--- config.mk ---
export PLATFORM = ihp-sg13g2
export DESIGN_NAME = sram_access_arbiter
export DESIGN_NICKNAME = d
export VERILOG_FILES = /design/src/rtl/elc3_mem_pkg.sv /design/src/rtl/sram_grant_arbiter.sv /design/src/rtl/sram_access_arbiter.sv
export SDC_FILE = /design/constraint.sdc
export NUM_CORES = 1
export LEC_CHECK = 0
export BUFFER_PORTS_ARGS = -buffer_cell sg13g2_buf_2
export CELL_PAD_IN_SITES_DETAIL_PLACEMENT = 1
export CELL_PAD_IN_SITES_GLOBAL_PLACEMENT = 1
export CORE_ASPECT_RATIO = 0.9
export CORE_UTILIZATION = 39
export CTS_BUF_LIST = sg13g2_buf_8
export CTS_CLUSTER_SIZE = 4
export DETAILED_ROUTE_END_ITERATION = 10
export GPL_ROUTABILITY_DRIVEN = 0
export GPL_TIMING_DRIVEN = 0
export PLACE_DENSITY = 0.9
export SLEW_MARGIN = 20
export SYNTH_ARGS = -nofsm -noshare
export SYNTH_HDL_FRONTEND = slang
export SYNTH_SLANG_ARGS = --single-unit
--- constraint.sdc ---
create_clock -name Clk -period 1.88 [get_ports Clk]
set_clock_uncertainty 0.1 [all_clocks]
set_input_delay 0.282 -clock Clk [delete_from_list [all_inputs] [get_ports Clk]]
set_output_delay 0.282 -clock Clk [all_outputs]
set_load 0.02 [all_outputs]
--- src/rtl/elc3_mem_pkg.sv ---
// Shared types and constants for the eLC-3 SRAM access path.
// ARB_ROUND_ROBIN_EN selects round-robin arbitration in sram_grant_arbiter.
package elc3_mem_pkg;

    typedef enum logic [1:0] {
        IDLE,
        SETUP,
        ACCESS,
        HOLD
    } arb_state_e;

    typedef logic grant_t;

    localparam int SRAM_DATA_W     = 16;
    localparam int WAIT_CYCLES_MIN = 1;
    localparam int WAIT_CYCLES_MAX = 15;
    localparam int WAIT_CNT_W      = 4;

    function automatic bit waitCyclesLegal(input int waitCycles);
        return (waitCycles >= WAIT_CYCLES_MIN) && (waitCycles <= WAIT_CYCLES_MAX);
    endfunction

endpackage

--- src/rtl/sram_grant_arbiter.sv ---
// Picks which requester owns the next SRAM transaction.
// Fixed priority to port 0 by default; ARB_ROUND_ROBIN_EN adds a preferred-port pointer.
module sram_grant_arbiter
    import elc3_mem_pkg::*;
(
    input  logic   clk,
    input  logic   rst,
    input  logic   valid0_i,
    input  logic   valid1_i,
    input  logic   grant_i,
    output logic   anyValid_o,
    output grant_t winner_o
);

    assign anyValid_o = valid0_i | valid1_i;

`ifdef ARB_ROUND_ROBIN_EN
    grant_t ptr_q;
    grant_t ptr_d;

    always_comb begin
        winner_o = 1'b0;
        if (valid0_i && valid1_i) begin
            winner_o = ptr_q;
        end else if (valid1_i) begin
            winner_o = 1'b1;
        end
    end

    // The port that just won loses preference for the next contested grant.
    always_comb begin
        ptr_d = ptr_q;
        if (grant_i) begin
            ptr_d = ~winner_o;
        end
    end

    always_ff @(posedge clk or posedge rst) begin
        if (rst) begin
            ptr_q <= 1'b0;
        end else begin
            ptr_q <= ptr_d;
        end
    end
`else
    logic unused_rr;

    assign winner_o  = ~valid0_i & valid1_i;
    assign unused_rr = ^{clk, rst, grant_i};
`endif

endmodule

--- src/rtl/sram_access_arbiter.sv ---
// Two-port arbiter and strobe sequencer for the eLC-3 asynchronous 16-bit SRAM.
// Define ARB_ROUND_ROBIN_EN for round-robin instead of fixed port-0 priority.
module sram_access_arbiter
    import elc3_mem_pkg::*;
#(
    parameter int WAIT_CYCLES = 2,
    parameter int ADDR_W      = 20
) (
    input  logic                   Clk,
    input  logic                   Reset,
    input  logic                   req0_valid,
    input  logic                   req0_we,
    input  logic [ADDR_W-1:0]      req0_addr,
    input  logic [SRAM_DATA_W-1:0] req0_wdata,
    output logic                   req0_done,
    input  logic                   req1_valid,
    input  logic                   req1_we,
    input  logic [ADDR_W-1:0]      req1_addr,
    input  logic [SRAM_DATA_W-1:0] req1_wdata,
    output logic                   req1_done,
    output logic [SRAM_DATA_W-1:0] rdata,
    output logic                   SRAM_CE_N,
    output logic                   SRAM_OE_N,
    output logic                   SRAM_WE_N,
    output logic                   SRAM_LB_N,
    output logic                   SRAM_UB_N,
    output logic [ADDR_W-1:0]      SRAM_ADDR,
    output logic [SRAM_DATA_W-1:0] dq_out,
    output logic                   dq_oe,
    input  logic [SRAM_DATA_W-1:0] dq_in
);

    if (!waitCyclesLegal(WAIT_CYCLES)) begin : g_bad_wait
        $error("sram_access_arbiter: WAIT_CYCLES must be within 1..15");
    end

    localparam logic [WAIT_CNT_W-1:0] CNT_LAST = WAIT_CNT_W'(WAIT_CYCLES - 1);
    localparam logic [WAIT_CNT_W-1:0] CNT_ONE  = WAIT_CNT_W'(1);

    arb_state_e             state_q, state_d;
    logic [WAIT_CNT_W-1:0]  cnt_q, cnt_d;
    grant_t                 grant_q, grant_d;
    logic                   we_q, we_d;
    logic [ADDR_W-1:0]      addr_q, addr_d;
    logic [SRAM_DATA_W-1:0] wdata_q, wdata_d;
    logic [SRAM_DATA_W-1:0] rdata_q, rdata_d;

    logic   anyValid;
    grant_t winner;
    logic   grantFire;

    assign grantFire = (state_q == IDLE) && anyValid;

    sram_grant_arbiter u_grant (
        .clk        (Clk),
        .rst        (Reset),
        .valid0_i   (req0_valid),
        .valid1_i   (req1_valid),
        .grant_i    (grantFire),
        .anyValid_o (anyValid),
        .winner_o   (winner)
    );

    // Request fields are captured once at grant; the requester may change them afterwards.
    always_comb begin
        state_d = state_q;
        cnt_d   = cnt_q;
        grant_d = grant_q;
        we_d    = we_q;
        addr_d  = addr_q;
        wdata_d = wdata_q;
        rdata_d = rdata_q;
        case (state_q)
            IDLE: begin
                if (anyValid) begin
                    grant_d = winner;
                    we_d    = winner ? req1_we    : req0_we;
                    addr_d  = winner ? req1_addr  : req0_addr;
                    wdata_d = winner ? req1_wdata : req0_wdata;
                    cnt_d   = '0;
                    state_d = SETUP;
                end
            end
            SETUP: begin
                state_d = ACCESS;
            end
            ACCESS: begin
                if (cnt_q == CNT_LAST) begin
                    cnt_d   = '0;
                    state_d = HOLD;
                    if (!we_q) begin
                        rdata_d = dq_in;
                    end
                end else begin
                    cnt_d = cnt_q + CNT_ONE;
                end
            end
            HOLD: begin
                state_d = IDLE;
            end
            default: begin
                state_d = IDLE;
            end
        endcase
    end

    always_ff @(posedge Clk or posedge Reset) begin
        if (Reset) begin
            state_q <= IDLE;
            cnt_q   <= '0;
            grant_q <= 1'b0;
            we_q    <= 1'b0;
            addr_q  <= '0;
            wdata_q <= '0;
            rdata_q <= '0;
        end else begin
            state_q <= state_d;
            cnt_q   <= cnt_d;
            grant_q <= grant_d;
            we_q    <= we_d;
            addr_q  <= addr_d;
            wdata_q <= wdata_d;
            rdata_q <= rdata_d;
        end
    end

    // Strobes decode straight from the state register so reset releases them without a clock.
    assign SRAM_CE_N = (state_q == IDLE);
    assign SRAM_LB_N = (state_q == IDLE);
    assign SRAM_UB_N = (state_q == IDLE);
    assign SRAM_OE_N = !((state_q == ACCESS) && !we_q);
    assign SRAM_WE_N = !((state_q == ACCESS) && we_q);
    assign dq_oe     = (state_q != IDLE) && we_q;
    assign req0_done = (state_q == HOLD) && (grant_q == 1'b0);
    assign req1_done = (state_q == HOLD) && (grant_q == 1'b1);
    assign SRAM_ADDR = addr_q;
    assign dq_out    = wdata_q;
    assign rdata     = rdata_q;

endmodule

Word level (Yosys, flattened, before mapping) --
Cells that the tools add are included.
Storage, ports and cells: output and inout bits 60, word-level logic and storage cells 43, register bits 60, latch bits 0, memory bits (read-only) 0, RAM bits 0, memories 0
Cells by class: multiplexer cells 9, eq/ne operators 6, bitwise gates (word level) 5, shifts and indexed selects 0, multiply operators 0, magnitude comparators 0, add/sub/neg operators 1, div/mod/pow operators 0, reduce and logical (&&, ||, !) cells 15
Operator list (count):
- 2-to-1 mux 20 bit | 1
- 2-to-1 mux 16 bit | 1
- 2-to-1 mux 4 bit | 2
- one-hot mux 2 bit (4 select lines) | 1
- one-hot mux 4 bit (2 select lines) | 1
- AND reduction 2 bit | 3
- logical AND 1 bit | 5
- adder 4 x 1 -> 4 bit (second input constant) | 1
- equality test 2 bit (second input constant) | 2
- equality test 4 x 1 -> 1 bit (second input constant) | 1
- 2-to-1 mux 2 bit | 2
- nonzero test 2 bit | 2
- zero test 1 bit | 3
- NOT 1 bit | 3
- AND reduction 3 bit | 1
- equality test 2 x 1 -> 1 bit (second input constant) | 1
- zero test 2 bit | 1
- inequality test 2 x 1 -> 1 bit (second input constant) | 1
- inequality test 2 bit (second input constant) | 1
- AND 1 bit | 1
- 2-to-1 mux 1 bit | 1
- bitwise OR 1 bit | 1

Depth between registers and ports, before layout --
Gate-level depths: netlist of the first run.
depth after elaboration 3, gate-level depth with buffers 6, gate-level depth less buffers 3

Hierarchy --
A second synthesis of the first run with hierarchy kept.
Unflattened totals: cells, all modules 203, area, all modules 5181.9 sq um
By module, submodules not included:
- sram_access_arbiter | times used 1, area an instance 5163.8 sq um, seq. area each 2939.3 sq um, cells an instance 201
- sram_grant_arbiter | times used 1, area an instance 18.1 sq um, seq. area each 0.0 sq um, cells an instance 2

Worst setup path after synthesis of the first run --
No wires, ideal clock.
path kind register -> register, start register state_q[0], end register addr_q[0], in the netlist SRAM_ADDR[0], path slack 0.485 ns, arrival 1.172 ns, buffers on the path 3, stages on the path, launching flop included 7, cells stage by stage dfrbpq_1 > buf_16 > nor2_1 > and2_1 > buf_2 > buf_2 > mux2_1
Between the ends: word-level cells in the longest chain between the ends 2
RTL lines:
- start, declared | line sram_access_arbiter.sv:40 | arb_state_e state_q, state_d;
- start signal, assigned | line sram_access_arbiter.sv:117 | state_q <= state_d;
- zero test 2 bit
- named net SRAM_CE_N | line sram_access_arbiter.sv:22 | output logic SRAM_CE_N,
- AND reduction 2 bit (no line)
- end signal, assigned | line sram_access_arbiter.sv:121 | addr_q <= addr_d;
- end, declared | line sram_access_arbiter.sv:44 | logic [ADDR_W-1:0] addr_q, addr_d;
The timed path passes the listed nets, and every way through them passes these cells. A chain may end at the register's enable or synchronous reset.

Final worst setup path of the first run --
start register state_q[0], end register wdata_q[11], in the netlist dq_out[11]
Between the ends: word-level cells in the longest chain between the ends 2
RTL lines:
- zero test 2 bit | line sram_access_arbiter.sv:73 | case (state_q)
- AND reduction 2 bit (no line)
- end signal, assigned | line sram_access_arbiter.sv:122 | wdata_q <= wdata_d;
- end, declared | line sram_access_arbiter.sv:45 | logic [SRAM_DATA_W-1:0] wdata_q, wdata_d;
No other way between the ends.

==> impl_metrics.py, run 1 <==
metrics = {
    "floorplanning": {
        "die-width_um": 156,
        "initial_utilization": 0.403,
        "dieArea_um2": 22500,
        "boundaryPins": 154,
        "die-height_um": 144,
        "nWellTaps": 0,
        "num_rows": 28,
        "core-area_um2": 12800,
    },
    "worst_setup_path": {
        "crit_arrival_ns": 1.77,
        "critPathRequiredTime_ns": 1.88,
        "max_stage_delay_ns": 0.22,
        "worst-path-max-fanout": 8,
        "path_cells": "buf_16 > buf_1 > nor2_2 > and2_1 > buf_2 > buf_2 > buf_2 > buf_1 > mux2_1",
        "cpMostUsedCell": "buf_2",
        "worstSetupPathType": "register to register",
        "crit_slowest_cell": "buf_1",
        "worstSetupStartpointType": "register",
        "worst_setup_path_end_kind": "register",
    },
    "placed_design": {
        "hpwl_um": 10800,
        "portBuffers": 153,
        "dp_slack_ns": -0.145,
    },
    "sta": {
        "finalHoldViolations": 0,
        "finalWorstSetupSlack_ns": 0.114,
        "fin_crit_sh": 0.939,
        "slew-limit-headroom": 0.898,
        "finalSetupViolCount": 0,
        "hold_slack_ns": 0.119,
        "max_freq_mhz": 566,
        "drv_fanout": 1,
        "fin_crit_ns": 1.77,
        "tightest_slew_ns": 0.255,
        "drv_slew": 0,
        "grt_setup_unrepaired": "no",
    },
    "logic_synthesis": {
        "synth_top_cell_by_area": "dfrbpq_1",
        "synthTopCellsByArea": "dfrbpq_1, mux2_1, mux2_2",
        "syn_avg_cell_area_um2": 25.2,
        "synth_area_um2": 5140,
        "yosysUniqueCellTypes": 24,
        "ys_ff_latch": 60,
        "synth_nets": 298,
        "post-synth-top-count-cell": "mux2_1",
        "synth_ff_type": "dfrbpq_1",
        "ys_top_cells_by_count": "mux2_1, dfrbpq_1, inv_1, mux2_2",
        "synth_top_area_share": 0.572,
        "yosysWarnings": 1,
        "netlist_instances": 204,
        "synth.yosys.seq_area_share": 0.572,
    },
    "clocking": {
        "clockBufferDepth": 2,
        "cts_made_buffers": 17,
        "clkSinkCount": 60,
        "cts_tree": "built",
        "path_clk_slew_ns": 0.03,
        "cts-root-buf": "buf_8",
        "cts_htree_levels": 4,
        "clk_latency_ns": 0.22,
    },
    "grt": {
        "grt_pass1_vias": 2566,
        "overflow": 0,
        "antenna_found_initial": 0,
        "track_usage": 0.0802,
        "grt_first_pass_wirelength_um": 19300,
        "grt_max_degree": 17,
    },
    "pwr": {
        "ir_drop_mv": 13.0,
        "internal_power_mw": 4.29,
        "power_frac_comb": 0.340,
        "swShare": 0.264,
        "p_sw_mw": 1.54,
        "clockPowerShare": 0.175,
        "pwr-share-seq": 0.484,
        "power_density_nw_per_um2": 819,
        "power_mw": 5.83,
        "p_leak_nw": 374,
    },
    "min_path": {
        "worstHoldPathType": "input pin to register",
    },
    "final_layout": {
        "nets": 492,
        "antenna_cells": 0,
        "area_delta_synth_final_pct": 38.5,
        "drive_above_1_share": 0.478,
    },
    "detailed_routing": {
        "finalWirelength_um": 13100,
        "wl_per_cell_um": 32.7,
        "post-route-drc-count": 0,
        "first_iter_violations": 71,
        "postRouteAntennaNets": 0,
        "dr_total_vias": 2205,
        "routed_via_density": 5.51,
        "drt_first_pass_iters": 4,
    },
    "status": {
        "outcome": "finished, violations left",
        "violations": "fanout limit",
    },
    "run": {
        "max_cap_viol_count": 0,
    },
}
-- repair_timing --
action	CTS	global route
hold buffers	0	0
setup buffers	1	0
setup endpoints to repair	32	0
resized for setup	3	0
-- worst max-delay path, delay by kind of cell, from the launching register on --
| family | cells | cell delay (ns) |
|---|---|---|
| buf+inv | 6 | 0.82 |
| simple gates | 2 | 0.31 |
| mux | 1 | 0.21 |
| flops | 1 | 0.20 |
-- layer usage --
metal   share of wire  vias to the layer above  wire, um  GRT usage
Metal1              -                     1159         -          -
Metal2           0.56                     1036      7340      0.206
Metal3           0.43                       10      5690      0.125
Metal4         0.0044                        0        57          0
Metal5              0                        -         0          0
-- registers in the layout, indices dropped and copies added (netlist names) --
| signal | flops |
|---|---|
| grant_q | 1 |
| cnt_q | 4 |
| state_q | 2 |
| dq_out | 16 |
| we_q | 1 |
| SRAM_ADDR | 20 |
| rdata | 16 |
-- power by group through the flow --
| stage | Combinational [mW] | Clock (mW) | Sequential [mW] |
|---|---|---|---|
| detailed placement | 2.01 | 0 | 2.83 |
| finish | 1.98 | 1.02 | 2.82 |
| floorplan | 0.914 | 0 | 3.10 |
| CTS | 2.02 | 1.04 | 2.83 |
| global placement | 1.91 | 0 | 2.82 |
| global route | 2.13 | 1.10 | 2.89 |
-- final timing paths --
check	start	end	slack, ns	cells past startpoint
worst max-delay path	state_q[0]	dq_out[11]	0.11	9
worst min-delay path	req0_valid	grant_q	0.12	2
worst max register to register	state_q[0]	dq_out[11]	0.11	9
worst min register to register	SRAM_ADDR[10]	SRAM_ADDR[10]	0.21	1
max in group asynchronous	Reset	dq_out[1]	0.64	6
min in group asynchronous	Reset	rdata[8]	0.30	3
-- logic make-up (layout without fill, tap and decap cells) --
kind of cell,count (synthesis),in the layout,synth area share
flops,60,60,0.572
simple gates,24,24,0.0459
xor+xnor,1,1,0.00282
mux,91,91,0.323
compound gates,9,9,0.0162
buf+inv,19,215,0.0402
-- placed cells by master (no fill, tap or decap), types with 2 or more instances in the layout --
master and n:
or2_2 2, and2_1 2, mux2_1 85, inv_1 10, nor2b_1 4, nor2_1 2
nor3_1 4, buf_1 25, or2_1 2, mux2_2 6, dfrbpq_1 60, buf_8 19
nand2_1 2, o21ai_1 4, a21oi_1 4, buf_2 160
-- area by class of cell --
cell class                      count  area (um2)
Multi-Input combinational cell    125        2000
Fill cell                         800        5630
Buffer                             13         174
Inverter                            6        32.7
Clock buffer                       17         401
Sequential cell                    60        2940
Timing Repair Buffer              175        1550
Clock inverter                      4        21.8
-- stage by stage --
step	area, um2	utilization	setup TNS [ns]	std cells
floorplan	5140	-	0	204
global placement	6530	0.512	-11.55	357
detailed placement	6680	0.524	-2.95	378
CTS	7120	0.558	0	400
global route	7120	0.558	0	400
finish	7120	0.558	0	400
No activity file was read; power rests on OpenSTA's default activity.
==> run 2, diff against run 1 <==
--- a/config.mk
+++ b/config.mk
@@ -8,7 +8,7 @@
 export BUFFER_PORTS_ARGS = -buffer_cell sg13g2_buf_2
 export CELL_PAD_IN_SITES_DETAIL_PLACEMENT = 1
 export CELL_PAD_IN_SITES_GLOBAL_PLACEMENT = 1
-export CORE_ASPECT_RATIO = 0.9
+export CORE_ASPECT_RATIO = 0.7
 export CORE_UTILIZATION = 39
 export CTS_BUF_LIST = sg13g2_buf_8
 export CTS_CLUSTER_SIZE = 4
==> run 2 against run 1 <==
The run still ends with fanout limit unresolved. Worst hold slack got worse by 0.00086 ns. Global-route usage shrank 0.35 points. Combinational power hardly changed. Sequential power about the same. Final cell count is 1.3% higher. Cell area grew 0.76%. Setup slack improved by 0.025 ns. Critical path type unchanged. Largest cell class unchanged. Largest power group unchanged.
==> impl_metrics.py, run 2 (synthesis results as in run 1) <==
metrics = {
    "final_layout": {
        "ff_latch_area_um2": 2940,
        "nets": 497,
        "antenna_cells": 0,
        "multi_input_area_um2": 2000,
        "layout_commonest_cell": "buf_2",
        "area_delta_synth_final_pct": 39.5,
        "fin_util": 0.555,
        "fillers": 809,
        "layout_common_cells": "buf_2, mux2_1, dfrbpq_1",
        "drive_above_1_share": 0.477,
        "largest_reg_flops": 20,
    },
    "detailed_routing": {
        "postRouteAntennaNets": 0,
        "wl_metal2_um": 7010,
        "finalWirelength_um": 12800,
        "post-route-drc-count": 0,
        "drt_first_pass_iters": 3,
        "wl_per_cell_um": 31.7,
        "dr_total_vias": 2171,
        "routed_via_density": 5.36,
        "wl_metal3_um": 5810,
        "wl_metal4_um": 24,
        "first_iter_violations": 94,
    },
    "worst_setup_path": {
        "worstSetupStartpointType": "register",
        "worstSetupPathType": "register to register",
        "cpMostUsedCell": "buf_2",
        "worst_setup_path_end_kind": "register",
        "critPathRequiredTime_ns": 1.88,
        "path_cells": "buf_16 > buf_1 > nor2_2 > and2_1 > buf_2 > buf_2 > buf_2 > buf_1 > mux2_1",
        "rrSetupSlack_ns": 0.14,
        "crit_arrival_ns": 1.74,
        "crit_slowest_cell": "buf_1",
        "worst-path-max-fanout": 8,
        "max_stage_delay_ns": 0.21,
    },
    "pwr": {
        "internal_power_mw": 4.31,
        "ir_drop_mv": 5.18,
        "power_mw": 5.83,
        "power_frac_comb": 0.339,
        "pwr-share-seq": 0.485,
        "swShare": 0.261,
        "clockPowerShare": 0.176,
        "p_sw_mw": 1.52,
        "power_density_nw_per_um2": 813,
        "p_leak_nw": 382,
    },
    "grt": {
        "overflow": 0,
        "grt_max_degree": 17,
        "grt_pass1_vias": 2520,
        "grt_first_pass_wirelength_um": 18900,
        "track_usage": 0.0766,
        "antenna_found_initial": 0,
    },
    "floorplanning": {
        "die-height_um": 131,
        "num_rows": 25,
        "dieArea_um2": 22600,
        "initial_utilization": 0.398,
        "core-area_um2": 12900,
        "die-width_um": 172,
        "boundaryPins": 154,
        "nWellTaps": 0,
    },
    "sta": {
        "finalSetupViolCount": 0,
        "slew-limit-headroom": 0.906,
        "finalHoldViolations": 0,
        "grt_setup_unrepaired": "no",
        "drv_slew": 0,
        "drv_fanout": 1,
        "setup-tns-final_ns": 0,
        "max_freq_mhz": 575,
        "tightest_slew_ns": 0.237,
        "fin_crit_sh": 0.926,
        "fin_crit_ns": 1.74,
    },
    "clocking": {
        "cts_tree": "built",
        "clk_latency_ns": 0.22,
        "path_clk_slew_ns": 0.03,
        "cts-root-buf": "buf_8",
        "cts_made_buffers": 17,
        "cts_htree_levels": 4,
        "clkSinkCount": 60,
        "clockBufferDepth": 2,
    },
    "placed_design": {
        "hpwl_um": 10500,
        "portBuffers": 153,
    },
    "run": {
        "max_cap_viol_count": 0,
    },
    "min_path": {
        "worstHoldPathType": "input pin to register",
    },
    "status": {
        "outcome": "finished, violations left",
        "violations": "fanout limit",
    },
}
==> run 2: changes by cell type in the layout (fill, tap and decap cells not counted), sizes merged <==
| cell | delta |
|---|---|
| buf | +5 |
==> run 2: area by class of cell <==
class,count,share of cell area
plain buffers,13,0.0243
clock buffers,17,0.0559
multi-input cells,125,0.279
flip-flops and latches,60,0.410
clock inverters,4,0.00303
inverters,6,0.00455
repair buffers,180,0.224
==> run 2: worst paths after layout <==
| check | start | end | depth (start not counted) |
|---|---|---|---|
| min in group asynchronous | Reset | rdata[6] | 3 |
| min | req0_valid | grant_q | 2 |
| max reg2reg | state_q[0] | dq_out[13] | 9 |
| max in group asynchronous | Reset | SRAM_ADDR[12] | 5 |
| min reg2reg | grant_q | grant_q | 2 |
| max | state_q[0] | dq_out[13] | 9 |
==> run 2: critical path, delay by kind of cell, from the launching register on <==
family | cells | cell delay, ns
flops | 1 | 0.20
buf+inv | 6 | 0.80
mux | 1 | 0.21
simple gates | 2 | 0.29
==> run 2: through the flow <==
stage | hold WS (ns) | instance area [um2] | worst slack [ns] | instances
2_1_floorplan | 0.170 | 5140 | 0.238 | 204
3_3_place_gp | 0.185 | 6530 | -0.206 | 357
3_5_place_dp | 0.197 | 6680 | -0.111 | 378
4_1_cts | 0.107 | 7110 | 0.0146 | 399
5_1_grt | 0.102 | 7170 | 0.00312 | 405
6_report | 0.118 | 7170 | 0.139 | 405
==> run 2: timing repair <==
action,CTS,global route
endpoints found under the hold margin,0,0
setup buffers,0,6
gates resized for setup,2,2
gates cloned,0,0
hold buffers,0,0
pin swaps,1,1
setup endpoints to repair,32,32
==> run 2: metal layers <==
metal / global-route usage / part of all wire / vias to the layer above
Metal5: 0 / 0 / -
Metal4: 0 / 0.0019 / 0
Metal3: 0.124 / 0.45 / 8
Metal2: 0.188 / 0.55 / 989
Metal1: - / - / 1174
==> run 2: power by group through the flow <==
stage	registers [mW]	logic, mW	clock network, mW
detailed placement	2.83	1.99	0
global placement	2.82	1.90	0
floorplan	3.10	0.914	0
finish	2.83	1.98	1.03
CTS	2.84	1.99	1.05
global route	2.89	2.13	1.09
==> run 3, diff against run 2 <==
--- a/config.mk
+++ b/config.mk
@@ -15,7 +15,8 @@
 export DETAILED_ROUTE_END_ITERATION = 10
 export GPL_ROUTABILITY_DRIVEN = 0
 export GPL_TIMING_DRIVEN = 0
-export PLACE_DENSITY = 0.9
+export HOLD_SLACK_MARGIN = 0.08
+export PLACE_DENSITY = 0.92
 export SLEW_MARGIN = 20
 export SYNTH_ARGS = -nofsm -noshare
 export SYNTH_HDL_FRONTEND = slang
==> run 3 against run 2 <==
The flow still finishes with violations (fanout limit). Combinational power is essentially flat. Routed wire length up 1.2%. Sequential power about the same. Critical path type unchanged. Setup slack lost 0.0042 ns. Largest cell class unchanged. Count of clock-buffer cells in the layout did not move. Global-route usage is 0.16 points higher. Register-to-register slack barely moved.
==> impl_metrics.py, run 3 (synthesis results as in run 1) <==
metrics = {
    "sta": {
        "drv_fanout": 1,
        "fin_crit_ns": 1.74,
        "drv_slew": 0,
        "finalHoldViolations": 0,
        "tightest_slew_ns": 0.242,
        "fin_crit_sh": 0.928,
        "max_freq_mhz": 573,
        "grt_setup_unrepaired": "no",
        "slew-limit-headroom": 0.903,
        "hold_slack_ns": 0.126,
        "finalSetupViolCount": 0,
    },
    "grt": {
        "overflow": 0,
        "track_usage": 0.0782,
        "grt_first_pass_wirelength_um": 19100,
        "antenna_found_initial": 0,
        "grt_max_degree": 17,
        "grt_pass1_vias": 2557,
    },
    "clocking": {
        "cts_htree_levels": 4,
        "cts_tree": "built",
        "clk_latency_ns": 0.22,
        "ctsHoldBuffers": 0,
        "path_clk_slew_ns": 0.03,
        "clkSinkCount": 60,
        "cts_made_buffers": 17,
        "cts-root-buf": "buf_8",
        "clockBufferDepth": 2,
    },
    "detailed_routing": {
        "dr_total_vias": 2155,
        "wl_per_cell_um": 32.5,
        "postRouteAntennaNets": 0,
        "wl_metal2_um": 7520,
        "wl_metal4_um": 40,
        "post-route-drc-count": 0,
        "first_iter_violations": 87,
        "finalWirelength_um": 13000,
        "wl_metal3_um": 5430,
        "drt_first_pass_iters": 4,
        "routed_via_density": 5.39,
    },
    "status": {
        "violations": "fanout limit",
        "outcome": "finished, violations left",
    },
    "final_layout": {
        "fin_util": 0.551,
        "layout_commonest_cell": "buf_2",
        "layout_common_cells": "buf_2, mux2_1, dfrbpq_1",
        "area_delta_synth_final_pct": 38.5,
        "nets": 492,
        "drive_above_1_share": 0.480,
        "largest_reg_flops": 20,
        "antenna_cells": 0,
    },
    "floorplanning": {
        "nWellTaps": 0,
        "boundaryPins": 154,
        "initial_utilization": 0.398,
        "core-area_um2": 12900,
        "num_rows": 25,
        "die-height_um": 131,
        "die-width_um": 172,
        "dieArea_um2": 22600,
    },
    "worst_setup_path": {
        "rr_startpoint": "state_q[0]",
        "rrSetupSlack_ns": 0.14,
        "worstReg2RegEnd": "SRAM_ADDR[7]",
        "reg2reg_depth": 9,
        "crit_arrival_ns": 1.75,
        "critPathRequiredTime_ns": 1.88,
        "worstSetupPathType": "register to register",
        "cp-startpoint": "state_q[0]",
        "worstSetupEndpoint": "SRAM_ADDR[7]",
        "worstSetupStartpointType": "register",
        "worst_setup_path_end_kind": "register",
        "worst-path-max-fanout": 8,
    },
    "pwr": {
        "ir_drop_mv": 6.73,
        "p_leak_nw": 382,
        "power_density_nw_per_um2": 817,
    },
    "min_path": {
        "worstHoldPathType": "input pin to register",
        "hold_path_startpoint": "req0_valid",
    },
    "run": {
        "max_cap_viol_count": 0,
    },
    "placed_design": {
        "portBuffers": 153,
        "hpwl_um": 10900,
    },
}
==> run 3: metrics by stage <==
step / total power, mW / setup WS (ns) / cells / setup TNS (ns) / area, um2
finish: 5.82 / 0.135 / 400 / 0 / 7120
global route: 6.10 / 0.00607 / 400 / 0 / 7120
CTS: 5.89 / 0.0753 / 400 / 0 / 7120
detailed placement: 4.84 / -0.124 / 378 / -2.67 / 6680
global placement: 4.73 / -0.214 / 357 / -12.19 / 6530
floorplan: 4.02 / 0.238 / 204 / 0 / 5140
==> run 3: cell type report <==
type / instances / area, um2
fill: 829 / 5810
sequential: 60 / 2940
multi-input combinational: 125 / 2000
timing repair buffer: 175 / 1550
clock buffer: 17 / 401
buffer: 13 / 174
inverter: 6 / 32.7
clock inverter: 4 / 21.8
==> run 3: worst min-delay path by stage <==
stage,to,depth (start not counted)
floorplan,grant_q,2
global placement,grant_q,2
detailed placement,grant_q,2
CTS,grant_q,2
global route,grant_q,2
finish,grant_q,2
==> run 3: layer usage <==
layer   global-route usage  vias to the layer above  share of wire
Metal5                   0                        -              0
Metal4                   0                        0         0.0031
Metal3               0.120                       12           0.42
Metal2               0.200                      985           0.58
Metal1                   -                     1158              -
==> run 3: worst max-delay path, stage by stage, from the launching register on <==
cell and delay (ns):
dfrbpq_1 0.20, buf_16 0.08, buf_1 0.14, nor2_2 0.18, and2_1 0.13, buf_2 0.10
buf_2 0.15, buf_2 0.12, buf_1 0.21, mux2_1 0.21
==> run 3: repair_timing <==
action / 4_1_cts / 5_1_grt
setup endpoints to repair: 32 / 11
resized for setup: 2 / 2
setup buffers: 1 / 0
gates cloned: 0 / 0
pin swaps: 1 / 0
==> run 3: power breakdown <==
part           total, mW  internal [mW]  switching, mW
Clock               1.03          0.662          0.364
Combinational       1.97           1.03          0.937
Sequential          2.82           2.60          0.220
